===== src/rtl/ram_arb2_ctrl.sv =====
// Two-requester arbiter and sequencer for a simple dual-port RAM. It uses burst-limited
// round-robin granting, drives the RAM ports, and returns read data with a per-requester valid.
//
// owner_q | meaning
// --------+------------------------------------------------------------------
// A (0)   | A holds the burst; it keeps winning ties until burst_q hits the limit
// B (1)   | B holds the burst; it keeps winning ties until burst_q hits the limit
module ram_arb2_ctrl #(
   parameter int CAddrLen  = 8,
   parameter int CDataLen  = 16,
   parameter int CBurstMax = 4
) (
   input  logic                AClkH,
   input  logic                AResetB,
   input  logic                AClkHEn,
   input  logic                AReqA,
   input  logic                AReqB,
   input  logic                AWrA,
   input  logic                AWrB,
   input  logic [CAddrLen-1:0] AAddrA,
   input  logic [CAddrLen-1:0] AAddrB,
   input  logic [CDataLen-1:0] AMosiA,
   input  logic [CDataLen-1:0] AMosiB,
   output logic                ARdyA,
   output logic                ARdyB,
   output logic                ARspValA,
   output logic                ARspValB,
   output logic [CDataLen-1:0] ARspData,
   output logic [CAddrLen-1:0] ARamAddrWr,
   output logic [CAddrLen-1:0] ARamAddrRd,
   output logic [CDataLen-1:0] ARamMosi,
   output logic                ARamWrEn,
   input  logic [CDataLen-1:0] ARamMiso
);

   localparam logic [3:0] BurstMax = 4'(CBurstMax);
   localparam logic       OwnA     = 1'b0;
   localparam logic       OwnB     = 1'b1;

   logic       owner_q, owner_d;
   logic [3:0] burst_q, burst_d;
   logic       rsp_a_q, rsp_a_d;
   logic       rsp_b_q, rsp_b_d;

   logic burst_full;
   logic pick_a, pick_b;
   logic grant_a, grant_b, grant_any;
   logic grant_who;

   // Tie-break: the owner keeps the port until its burst is exhausted, then the other side wins.
   assign burst_full = (burst_q >= BurstMax);
   assign pick_a     = AReqA & (~AReqB
                              | ((owner_q == OwnA) & ~burst_full)
                              | ((owner_q == OwnB) &  burst_full));
   assign pick_b     = AReqB & ~pick_a;
   assign grant_a    = AClkHEn & pick_a;
   assign grant_b    = AClkHEn & pick_b;
   assign grant_any  = grant_a | grant_b;
   assign grant_who  = grant_b ? OwnB : OwnA;

   always_ff @(posedge AClkH or negedge AResetB) begin
      if (!AResetB) begin
         owner_q <= OwnA;
         burst_q <= '0;
         rsp_a_q <= 1'b0;
         rsp_b_q <= 1'b0;
      end else if (AClkHEn) begin
         owner_q <= owner_d;
         burst_q <= burst_d;
         rsp_a_q <= rsp_a_d;
         rsp_b_q <= rsp_b_d;
      end
   end

   always_comb begin
      owner_d = owner_q;
      burst_d = '0;
      rsp_a_d = grant_a & ~AWrA;
      rsp_b_d = grant_b & ~AWrB;
      if (grant_any) begin
         if (grant_who == owner_q) begin
            burst_d = burst_full ? BurstMax : 4'(burst_q + 4'd1);
         end else begin
            owner_d = grant_who;
            burst_d = 4'd1;
         end
      end
   end

   always_comb begin
      ARdyA      = grant_a;
      ARdyB      = grant_b;
      ARamAddrWr = AAddrA;
      ARamAddrRd = AAddrA;
      ARamMosi   = AMosiA;
      ARamWrEn   = (grant_a & AWrA) | (grant_b & AWrB);
      if (grant_b) begin
         ARamAddrWr = AAddrB;
         ARamAddrRd = AAddrB;
         ARamMosi   = AMosiB;
      end
      ARspValA   = rsp_a_q;
      ARspValB   = rsp_b_q;
      // The RAM holds its read address while the enable is low, so passthrough data stays valid.
      ARspData   = ARamMiso;
   end

endmodule


===== config.mk =====
export PLATFORM = asap7
export DESIGN_NAME = ram_arb2_ctrl
export DESIGN_NICKNAME = d
export VERILOG_FILES = /design/src/rtl/ram_arb2_ctrl.sv
export SDC_FILE = /design/constraint.sdc
export NUM_CORES = 1
export LEC_CHECK = 0
export BUFFER_PORTS_ARGS = -buffer_cell BUFx2_ASAP7_75t_R
export CAP_MARGIN = 20
export CORE_MARGIN = 1
export CORE_UTILIZATION = 38
export CORNER = WC
export CTS_CLUSTER_SIZE = 40
export DETAILED_ROUTE_END_ITERATION = 10
export PLACE_DENSITY = 0.95
export SETUP_SLACK_MARGIN = 20.0
export SLEW_MARGIN = 5
export SYNTH_ARGS = -nofsm -noshare
export SYNTH_HDL_FRONTEND = slang
export SYNTH_SLANG_ARGS = --single-unit

===== constraint.sdc =====
# times in ps, capacitances in fF
create_clock -name AClkH -period 740 [get_ports AClkH]
set_input_delay 37 -clock AClkH [delete_from_list [all_inputs] [get_ports AClkH]]
set_output_delay 37 -clock AClkH [all_outputs]
set_load 3 [all_outputs]

---- Word level (Yosys, flattened, before mapping) ----
Cells that the tools add are included.
storage, ports and cells
  register bits after elaboration ......... 7
  latch bits .............................. 0
  RAM bits ................................ 0
  bits in read-only memories .............. 0
  input bits .............................. 71
  output and inout bits ................... 53
  logic and storage cells ................. 35
  memories ................................ 0
operators by class
  add/subtract/negate cells ............... 1
  multiply operators ...................... 0
  div/mod/pow operators ................... 0
  order comparisons ....................... 1
  eq/ne operators ......................... 1
  shift operators ......................... 0
  muxes and demuxes ....................... 6
  bitwise operators ....................... 21
  reduce and logical (&&, ||, !) cells .... 1
operator list
  kind                 number
  $mux 16              1
  $mux 4               3
  $and 1x1->1          10
  $mux 8               1
  $not 1->1            7
  $add 4x1->4 const B  1
  $ge 4x3->1 const B   1
  $or 1x1->1           4
  $reduce_and 3->1     1
  $eq 1x1->1           1
  $mux 1               1

---- Longest topological paths before layout ----
Gate-level depths: netlist of the first run.
  word-level depth ........................ 13
  gate-level depth with buffers ........... 7
  depth with buffers taken out ............ 4

---- Least setup slack after synthesis of the first run ----
Ideal clock, no wire load.
  path kind ............................... register to output
  from .................................... reg burst_q[2]
  to ...................................... out ARamAddrWr[0]
  arrival time ............................ 375.0 ps
  data required time ...................... 703.0 ps
  setup slack ............................. 328.0 ps
  cell stages (with the launch flop) ...... 8
  path buffers ............................ 3
  cells stage by stage .................... DFFASRHQNx1 -> BUFx6f -> XNOR2x1 -> AO21x2 -> BUFx6f -> AND2x2 -> AO21x2 -> BUFx2
on the way
  longest elaborated chain between the ends .. 10
  elaborated cells between the ends (all ways) .. 11
  those cells by class .................... order compare: 1; mux: 1; bitwise: 9
ends and longest elaborated chain
  what                      line  text
  start: declaration        41    logic [3:0] burst_q, burst_d;
  start signal: assignment  69    burst_q <= burst_d;
  $ge 4x3->1 (*)            51    assign burst_full = (burst_q >= BurstMax);
  $not 1->1                 53    | ((owner_q == OwnA) & ~burst_full)
  $and 1x1->1               53
  $or 1x1->1                53
  $or 1x1->1 (*)            54    | ((owner_q == OwnB) & burst_full));
  $and 1x1->1 (*)           52    assign pick_a = AReqA & (~AReqB
  $not 1->1 (*)             55    assign pick_b = AReqB & ~pick_a;
  $and 1x1->1 (*)           55
  $and 1x1->1 (*)           57    assign grant_b = AClkHEn & pick_b;
  $mux 8 (*)                --
  end: declaration          29    output logic [CAddrLen-1:0] ARamAddrWr,
Mark *: on every way between the ends. The rest lies on a longest branch, timed or not.

---- Worst setup path after layout of the first run ----
  from .................................... reg burst_q[2]
  to ...................................... out ARamAddrRd[6]
on the way
  longest elaborated chain between the ends .. 10
  elaborated cells between the ends (all ways) .. 11
  those cells by class .................... order compare: 1; mux: 1; bitwise: 9
ends and longest elaborated chain
  what              line  text
  $ge 4x3->1 (*)    51
  $not 1->1         53
  $and 1x1->1       53
  $or 1x1->1        53
  $or 1x1->1 (*)    54
  $and 1x1->1 (*)   52
  $not 1->1 (*)     55
  $and 1x1->1 (*)   55
  $and 1x1->1 (*)   57
  $mux 8 (*)        97    if (grant_b) begin
  end: declaration  30    output logic [CAddrLen-1:0] ARamAddrRd,
Marks and branches as above.

==> results of run 1 <==
layout by cell type, fill, tap and decap left out:
cell type    netlist  routed
AND2x2            27      27
AND2x4             1       1
AND4x1             1       1
AO21x1             8       8
AO21x2            20      20
AO22x1             1       1
AO32x1             3       3
AOI21x1            1       1
BUFx2             27      95
DFFASRHQNx1        6       6
INVx1             10      10
INVx3              1       1
NAND2x1            5       5
OA211x2            3       3
OA21x2             2       2
OA22x2             1       1
OAI21x1            1       1
OR3x1              1       1
TIEHIx1            1       6
XNOR2x1            1       1
per-stage QoR:
stage,power (W),setup WS [ps],instance area (µm²),util
CTS,0.0000609,193,18.7,0.564
finish,0.0000607,195,18.7,0.564
detailed placement,0.0000552,252,18.4,0.556
global placement,0.0000547,258,18.4,0.556
floorplan,0.0000491,328,13.3,-
global route,0.0000629,172,18.7,0.564
how the worst max path moves through the flow:
stage                                 from            end  slack (ps)  cells after the start
detailed placement  burst_q[2]$_DFFE_PN0P_  ARamAddrRd[6]         252                      5
global placement    burst_q[2]$_DFFE_PN0P_  ARamAddrWr[1]         258                      5
global route        burst_q[2]$_DFFE_PN0P_  ARamAddrRd[6]         172                      5
CTS                 burst_q[2]$_DFFE_PN0P_  ARamAddrRd[6]         193                      5
finish              burst_q[2]$_DFFE_PN0P_  ARamAddrRd[6]         195                      5
floorplan           burst_q[2]$_DFFE_PN0P_  ARamAddrWr[0]         328                      7
routing by layer:
| metal | track usage | up-vias |
|---|---|---|
| M1 | - | 517 |
| M2 | 0.129 | 608 |
| M3 | 0.126 | 112 |
| M4 | 0.0486 | 59 |
| M5 | 0.0418 | 10 |
| M6 | 0.00743 | 4 |
| M7 | 0 | - |
where the power goes:
group	leakage (nW)	internal [W]	switching, W
Combinational	186	0.0000221	0.0000197
Clock	2.83	0.00000319	0.00000254
Sequential	13.3	0.00000984	0.00000318
what timing repair did:
item / 4_1_cts / 5_1_grt
hold buffers: 1 / 0
gates resized for setup: 0 / 0
hold endpoints to repair: 6 / 0
cells in the mapped netlist:
cell	number
AND2x2	27
AND2x4	1
AND4x1	1
AO21x1	8
AO21x2	20
AO22x1	1
AO32x1	3
AOI21x1	1
BUFx2	27
BUFx3	1
BUFx6f	5
DFFASRHQNx1	6
INVx1	10
INVx3	1
NAND2x1	5
OA211x2	3
OA21x2	2
OA22x2	1
OAI21x1	1
OR3x1	1
TIEHIx1	1
XNOR2x1	1
cell families after synthesis:
group | share of synthesized area
DFF | 0.174
xor gates and xnor gates | 0.0134
other | 0.00334
and+or+nand+nor | 0.240
buffers and inverters | 0.252
AOI/OAI and AO/OA | 0.318
flip-flops by register name, summed over array words and instances (netlist names):
register and cells:
ARspValA 1, ARspValB 1, burst_q 3, owner_q 1
critical path, stage by stage, from the launching register on:
cell and delay [ps]:
DFFASRHQNx1 136, XNOR2x1 57, AO21x2 94, INVx3 70, AO21x2 57, BUFx2 38
layout make-up:
type / count / area [µm²]
clock buffer: 3 / 0.219
fill: 184 / 14.4
inverter: 11 / 0.510
multi-input combinational: 76 / 7.46
tap: 42 / 1.22
timing repair buffer: 92 / 6.71
tie: 6 / 0.262
sequential: 6 / 2.27
==> impl_metrics.py, run 1 <==
metrics = {
    "drt": {
        "drt_first_pass_iters": 2,
        "detailedRoute.firstIterationViolations": 8,
        "m3_length_um": 141,
        "wl_per_cell_um": 1.56,
        "routedLengthm2_um": 117,
        "antenna_left": 0,
        "vias": 1310,
        "dr_wl_m4_um": 69,
        "drc_errors": 0,
        "avgViaCountPerCell": 5.55,
        "routed_wl_um": 368,
    },
    "synth": {
        "yosys-top-cells-area": "AND2x2 (18%), DFFASRHQNx1 (17%), AO21x2 (16%), BUFx2 (15%), BUFx6f (5.6%)",
        "ys_seq_area_frac": 0.174,
        "yosysTopAreaCellShare": 0.181,
        "synth_area_per_cell_um2": 0.103,
        "ys_seq_elements": 6,
        "syn_inst": 127,
        "synth.largest_area_cell": "AND2x2",
        "yosysWarnings": 1,
        "synth_cell_types": 22,
        "syn_area_um2": 13.1,
    },
    "cts": {
        "cts_setup_buffers": 0,
        "clock-sinks": 6,
        "cts-root-buf": "BUFx2",
        "clkTransAtPathRegs_ps": 18,
        "clk_latency_ps": 52,
        "cts_tree": "done",
        "clockBufferDepth": 2,
        "htreeDepth": 1,
        "cts_buffers": 3,
    },
    "layout": {
        "drive_gt1_frac": 0.773,
        "nets": 267,
        "layout.cells.non_filler": 236,
        "diodes": 0,
        "syn_to_final_growth_pct": 42.7,
    },
    "floorplan": {
        "core_area_um2": 33.1,
        "die_area_um2": 61.9,
        "floorplan.initialDensity": 0.396,
        "pin_count": 124,
        "die_h_um": 7.87,
        "die-width_um": 7.87,
        "num_rows": 21,
    },
    "placement": {
        "place_inst": 232,
        "place_congestion": 0.553,
        "hpwlAfterDp_um": 321,
        "port_buffers": 91,
    },
    "setup_path": {
        "end_kind": "primary output",
        "reg2reg_from": "burst_q[2]$_DFFE_PN0P_",
        "reg2reg_slack_ps": 420,
        "crit_arrival_ps": 508,
        "start_kind": "register",
        "rr_worst_depth": 3,
        "rr_endpoint": "ARspValA$_DFFE_PN0P_",
        "cp_max_fo": 25,
        "cp.required_ps": 703,
        "critPathKind": "register to primary output",
    },
    "sta": {
        "max_freq_mhz": 1830,
        "grt_setup_unrepaired": "false",
        "worst_pin_slew_ps": 130,
        "finalCritPeriodShare": 0.737,
        "setup_viol": 0,
        "layout_min_cycle_time_ps": 545,
        "setup_tns_ps": 0,
        "max_slew_margin": 0.594,
        "hold_slack_ps": 2.41,
        "skew_ps": 2.29,
        "hold_violations": 0,
        "slew_viol_final": 0,
    },
    "power_and_ir_drop": {
        "powerDensity_nw_per_um2": 3250,
        "vdd_ir_drop_max_uv": 2150,
        "leakagePower_nw": 202,
    },
    "grt": {
        "overflow": 0,
        "grt_pass1_vias": 1262,
        "track_usage": 0.0700,
        "grt_pass1_wl_um": 542,
        "grt_max_degree": 26,
    },
    "run": {
        "maxCapViolations": 0,
    },
    "hold_path": {
        "hp-class": "input port to asynchronous set/reset pin",
    },
    "status": {
        "status": "finished clean",
    },
}
Power figures use the tool's default switching activity.
==> inputs of run 2 (changes only) <==
--- a/config.mk
+++ b/config.mk
@@ -8,11 +8,11 @@
 export BUFFER_PORTS_ARGS = -buffer_cell BUFx2_ASAP7_75t_R
 export CAP_MARGIN = 20
 export CORE_MARGIN = 1
-export CORE_UTILIZATION = 38
+export CORE_UTILIZATION = 35
 export CORNER = WC
 export CTS_CLUSTER_SIZE = 40
 export DETAILED_ROUTE_END_ITERATION = 10
-export PLACE_DENSITY = 0.95
+export PLACE_DENSITY = 0.91
 export SETUP_SLACK_MARGIN = 20.0
 export SLEW_MARGIN = 5
 export SYNTH_ARGS = -nofsm -noshare
==> constraint.sdc (replaced) <==
# times in ps, capacitances in fF
create_clock -name AClkH -period 510 [get_ports AClkH]
set_input_delay 25.5 -clock AClkH [delete_from_list [all_inputs] [get_ports AClkH]]
set_output_delay 25.5 -clock AClkH [all_outputs]
set_load 3 [all_outputs]
==> run 2 against run 1 <==
- clock skew up 1.4 ps
- flip-flop and latch count unchanged
- clock-buffer cell count unchanged
- utilization down 3.6 points
- sequential power up 32%
- largest cell class unchanged
- die area up 6.4%
- design area up 1.6%
==> impl_metrics.py, run 2 (same netlist as run 1, synthesis figures left out) <==
metrics = {
    "sta": {
        "max_freq_mhz": 2150,
        "finalCritPeriodShare": 0.910,
        "worst_pin_slew_ps": 120,
        "slew_viol_final": 0,
        "setup_viol": 0,
        "setup_tns_ps": 0,
        "grt_setup_unrepaired": "false",
        "hold_violations": 0,
        "max_slew_margin": 0.624,
        "layout_min_cycle_time_ps": 464,
        "skew_ps": 3.67,
    },
    "setup_path": {
        "end_kind": "primary output",
        "cp_cell_sequence": "XNOR2x1 -> AO21x2 -> INVx4 -> AO21x1 -> BUFx2",
        "cp_slowest_cell": "DFFASRHQNx1",
        "crit_cells": 5,
        "rr_endpoint": "burst_q[2]$_DFFE_PN0P_",
        "reg2reg_slack_ps": 207,
        "critPathLaunch": "owner_q$_DFFE_PN0P_",
        "cp.required_ps": 485,
        "cp_num_buf_inv": 2,
        "cp_max_fo": 25,
        "rr_worst_depth": 4,
        "cp-endpoint": "ARamAddrWr[7]",
        "slowest_delay_ps": 119,
        "crit_arrival_ps": 439,
        "start_kind": "register",
        "reg2reg_from": "owner_q$_DFFE_PN0P_",
        "critPathKind": "register to primary output",
        "path_delay_family": "flip-flops",
    },
    "layout": {
        "postLayoutCellArea_um2": 19.0,
        "fin_util": 0.528,
        "layout.cells.non_filler": 241,
        "n_fill_cell": 221,
        "nets": 270,
        "final_common_cell": "BUFx2",
        "syn_to_final_growth_pct": 45.0,
        "final_cell_mix": "BUFx2 (97), AND2x2 (27), AO21x2 (20)",
        "drive_gt1_frac": 0.772,
        "diodes": 0,
        "largest_reg_flops": 3,
        "largest_register": "burst_q",
    },
    "grt": {
        "overflow": 0,
        "track_usage": 0.0662,
        "grt_pass1_wl_um": 565,
        "grt_max_degree": 26,
        "grt_pass1_vias": 1281,
    },
    "hold_path": {
        "hp-class": "input port to register",
        "min_from": "AWrA",
    },
    "drt": {
        "detailedRoute.firstIterationViolations": 39,
        "wl_per_cell_um": 1.54,
        "drt_first_pass_iters": 3,
        "vias": 1308,
        "antenna_left": 0,
        "drc_errors": 0,
        "routed_wl_um": 371,
        "avgViaCountPerCell": 5.43,
    },
    "placement": {
        "place_congestion": 0.533,
        "port_buffers": 91,
        "placed_area_um2": 18.5,
        "place_inst": 235,
        "hpwlAfterDp_um": 313,
    },
    "floorplan": {
        "pin_count": 124,
        "die_area_um2": 65.8,
        "core_area_um2": 35.9,
        "die_h_um": 8.11,
        "die-width_um": 8.11,
        "num_rows": 22,
        "floorplan.initialDensity": 0.364,
    },
    "cts": {
        "cts_buffers": 3,
        "cts_setup_buffers": 0,
        "clockBufferDepth": 2,
        "clock-sinks": 6,
        "cts-root-buf": "BUFx2",
        "clkTransAtPathRegs_ps": 22,
        "htreeDepth": 1,
        "clk_latency_ps": 54,
        "cts_tree": "done",
    },
    "power_and_ir_drop": {
        "powerDensity_nw_per_um2": 4740,
        "leakagePower_nw": 206,
        "vdd_ir_drop_max_uv": 1460,
    },
    "status": {
        "status": "finished clean",
    },
    "run": {
        "maxCapViolations": 0,
    },
}
==> run 2: stage by stage <==
step	worst slack [ps]	hold WS, ps	power [W]
final	45.9	6.66	0.0000898
after CTS	31.1	4.71	0.0000906
after global placement	68.9	24.2	0.0000800
after global routing	27.9	7.13	0.0000936
after floorplan	110	-2.75	0.0000711
after detailed placement	60.9	24.9	0.0000807
==> run 2: final cells by class <==
cell class                 instances  area [µm²]  area share
clock buffer                       3       0.219      0.0115
tap                               44        1.28      0.0676
inverter                          11       0.525      0.0277
sequential                         6        2.27       0.120
multi-input combinational         77        7.55       0.398
tie                                6       0.262      0.0138
timing repair buffer              94        6.85       0.361
==> run 2: worst min-delay path by stage <==
stage                                      end  slack [ps]  cells past startpoint
after CTS                 ARspValA$_DFFE_PN0P_           5                      3
after global routing      ARspValA$_DFFE_PN0P_           7                      3
after global placement    ARspValB$_DFFE_PN0P_          24                      1
final                     ARspValA$_DFFE_PN0P_           7                      3
after detailed placement  ARspValB$_DFFE_PN0P_          25                      1
after floorplan           ARspValA$_DFFE_PN0P_          -3                      0
==> run 2: worst min-delay path: stages <==
cell	delay [ps]
BUFx2	21
INVx1	9
AO22x1	28
==> run 2: where the power goes <==
part / leakage (nW) / switching [W] / internal (W) / total (W)
registers: 13.3 / 0.00000279 / 0.0000143 / 0.0000171
logic: 190 / 0.0000311 / 0.0000328 / 0.0000640
clock network: 2.83 / 0.00000413 / 0.00000465 / 0.00000877
total: 206 / 0.0000380 / 0.0000517 / 0.0000898
==> run 2: per-layer routing <==
metal	share of wire	vias up	GRT usage	routed length, µm
M4	0.16	70	0.0350	58
M3	0.39	114	0.111	144
M1	-	525	-	-
M6	0	0	0.00394	0
M5	0.10	8	0.0419	37
M2	0.35	591	0.139	129
M7	0	-	0	0
==> run 2: timing repair <==
action / in CTS / in global routing
endpoints found under the hold margin: 6 / 0
gates resized for setup: 0 / 1
hold buffers: 2 / 0
cloned: 1 / 0
endpoints found under the setup margin: 32 / 17
pin swaps: 1 / 0
==> inputs of run 3 (changes only) <==
--- a/config.mk
+++ b/config.mk
@@ -10,6 +10,7 @@
 export CORE_MARGIN = 1
 export CORE_UTILIZATION = 35
 export CORNER = WC
+export CTS_BUF_LIST = BUFx4_ASAP7_75t_R BUFx8_ASAP7_75t_R BUFx16f_ASAP7_75t_R
 export CTS_CLUSTER_SIZE = 40
 export DETAILED_ROUTE_END_ITERATION = 10
 export PLACE_DENSITY = 0.91
==> run 3 against run 2 <==
- final cell count increased by 0.41%
- clock power grew 40%
- total power rose by 4.2%
- non-clock buffer count rose by 1
- hold slack worse by 5.5 ps
- first-iteration DRC count down 13%
- routed wire length stayed put
- flip-flop and latch count unchanged
- critical path type unchanged
==> impl_metrics.py, run 3 (same netlist as run 1, synthesis figures left out) <==
metrics = {
    "status": {
        "status": "finished clean",
    },
    "floorplan": {
        "die_area_um2": 65.8,
        "floorplan.initialDensity": 0.364,
        "core_area_um2": 35.9,
        "die-width_um": 8.11,
        "die_h_um": 8.11,
        "num_rows": 22,
        "pin_count": 124,
    },
    "power_and_ir_drop": {
        "cellInternalPower_w": 0.0000554,
        "clkPwrFrac": 0.132,
        "powerDensity_nw_per_um2": 4890,
        "p_total_w": 0.0000936,
        "vdd_ir_drop_max_uv": 1530,
        "p_seq_frac": 0.182,
        "leakagePower_nw": 209,
        "combPwrFrac": 0.686,
        "p_sw_frac": 0.406,
        "p_sw_w": 0.0000380,
    },
    "setup_path": {
        "critPathKind": "register to primary output",
        "cp.required_ps": 485,
        "cp_slowest_cell": "DFFASRHQNx1",
        "cp_cell_sequence": "XNOR2x1 -> AO21x1 -> AND2x2 -> AO21x2 -> BUFx2",
        "cp_max_fo": 12,
        "end_kind": "primary output",
        "crit_arrival_ps": 443,
        "start_kind": "register",
        "slowest_delay_ps": 118,
    },
    "drt": {
        "drc_errors": 0,
        "wl_per_cell_um": 1.53,
        "antenna_left": 0,
        "avgViaCountPerCell": 5.41,
        "detailedRoute.firstIterationViolations": 34,
        "routed_wl_um": 371,
        "vias": 1309,
        "drt_first_pass_iters": 2,
    },
    "layout": {
        "seqCellArea_um2": 2.27,
        "nets": 271,
        "syn_to_final_growth_pct": 46.4,
        "postLayoutCellArea_um2": 19.1,
        "final_common_cell": "BUFx2",
        "largest_register": "burst_q",
        "drive_gt1_frac": 0.773,
        "final_cell_mix": "BUFx2 (95), AND2x2 (27), AO21x2 (20)",
        "multi_input_area_um2": 7.55,
        "n_fill_cell": 225,
        "layout.cells.non_filler": 242,
        "largest_reg_flops": 3,
        "diodes": 0,
    },
    "cts": {
        "cts_tree": "done",
        "clockBufferDepth": 2,
        "cts-root-buf": "BUFx4",
        "cts_buffers": 3,
        "cts_setup_buffers": 0,
        "htreeDepth": 1,
        "clkTransAtPathRegs_ps": 18,
        "clk_latency_ps": 65,
        "clock-sinks": 6,
    },
    "placement": {
        "hpwlAfterDp_um": 313,
        "port_buffers": 91,
        "place_inst": 235,
        "placed_area_um2": 18.5,
        "place_congestion": 0.533,
    },
    "grt": {
        "grt_max_degree": 26,
        "grt_pass1_wl_um": 567,
        "track_usage": 0.0664,
        "overflow": 0,
        "grt_pass1_vias": 1287,
    },
    "sta": {
        "hold_violations": 0,
        "max_slew_margin": 0.625,
        "setup_tns_ps": 0,
        "layout_min_cycle_time_ps": 468,
        "slew_viol_final": 0,
        "setup_viol": 0,
        "worst_pin_slew_ps": 120,
        "grt_setup_unrepaired": "false",
        "skew_ps": 2.08,
        "max_freq_mhz": 2140,
        "finalCritPeriodShare": 0.918,
    },
    "hold_path": {
        "hp-class": "input port to asynchronous set/reset pin",
    },
    "run": {
        "maxCapViolations": 0,
    },
}
[run 3: cell types whose count changed in the layout (fill, tap and decap cells not counted)]
| cell | previous run | this run |
|---|---|---|
| BUFx4 | 0 | 3 |
| BUFx2 | 97 | 95 |
| INVx5 | 0 | 1 |
| INVx4 | 1 | 0 |
[run 3: power by group through the flow]
stage	clock (W)	sequential, W	combinational [W]
floorplan	0	0.0000167	0.0000544
global placement	0	0.0000172	0.0000629
detailed placement	0	0.0000173	0.0000634
CTS	0.0000127	0.0000171	0.0000645
global route	0.0000130	0.0000173	0.0000671
finish	0.0000123	0.0000171	0.0000642
[run 3: routing by layer]
layer / GRT usage / routed length, µm / vias to the layer above
M7: 0 / 0 / -
M5: 0.0433 / 38 / 8
M6: 0.00394 / 0 / 0
M3: 0.111 / 144 / 114
M4: 0.0350 / 56 / 70
M2: 0.139 / 131 / 590
M1: - / - / 527
[run 3: path summary, 6_finish.rpt]
check,slack [ps],startpoint,endpoint,depth (start not counted)
setup / recovery,42,owner_q$_DFFE_PN0P_,ARamMosi[8],5
hold / removal,1,AResetB,ARspValA$_DFFE_PN0P_,3
setup reg to reg,209,burst_q[2]$_DFFE_PN0P_,burst_q[1]$_DFFE_PN0P_,4
hold reg to reg,102,ARspValB$_DFFE_PN0P_,ARspValB$_DFFE_PN0P_,2
max in group asynchronous,494,AResetB,burst_q[0]$_DFFE_PN0P_,3
min in group AClkH,5,AWrB,ARspValB$_DFFE_PN0P_,3
[run 3: final cells by class]
| class | instances | share of cell area |
|---|---|---|
| well taps | 44 | 0.0670 |
| tie cells | 6 | 0.0137 |
| flip-flops and latches | 6 | 0.119 |
| inverters | 11 | 0.0282 |
| repair buffers | 95 | 0.362 |
| clock buffers | 3 | 0.0160 |
| multi-input cells | 77 | 0.395 |
[run 3: worst max-delay path: cells and delay by family (launching register included)]
kind | cells | cell delay (ps)
AOI/OAI and AO/OA | 2 | 115
xor gates and xnor gates | 1 | 56
buffers and inverters | 1 | 37
DFF | 1 | 118
and+or+nand+nor | 1 | 51
[run 3: timing repair]
action	CTS	global route
hold buffers	3	0
endpoints found under the setup margin	32	32
resized for setup	0	2
cloned	1	0
hold endpoints to repair	7	0
pin swaps	1	0
[run 3: metrics by stage]
stage	utilization	hold WS [ps]	setup WS [ps]
2_1_floorplan	-	-2.75	110
3_3_place_gp	0.515	24.2	68.9
3_5_place_dp	0.515	24.9	60.9
4_1_cts	0.532	0.621	22.2
5_1_grt	0.533	3.00	25.4
6_report	0.533	1.13	41.6
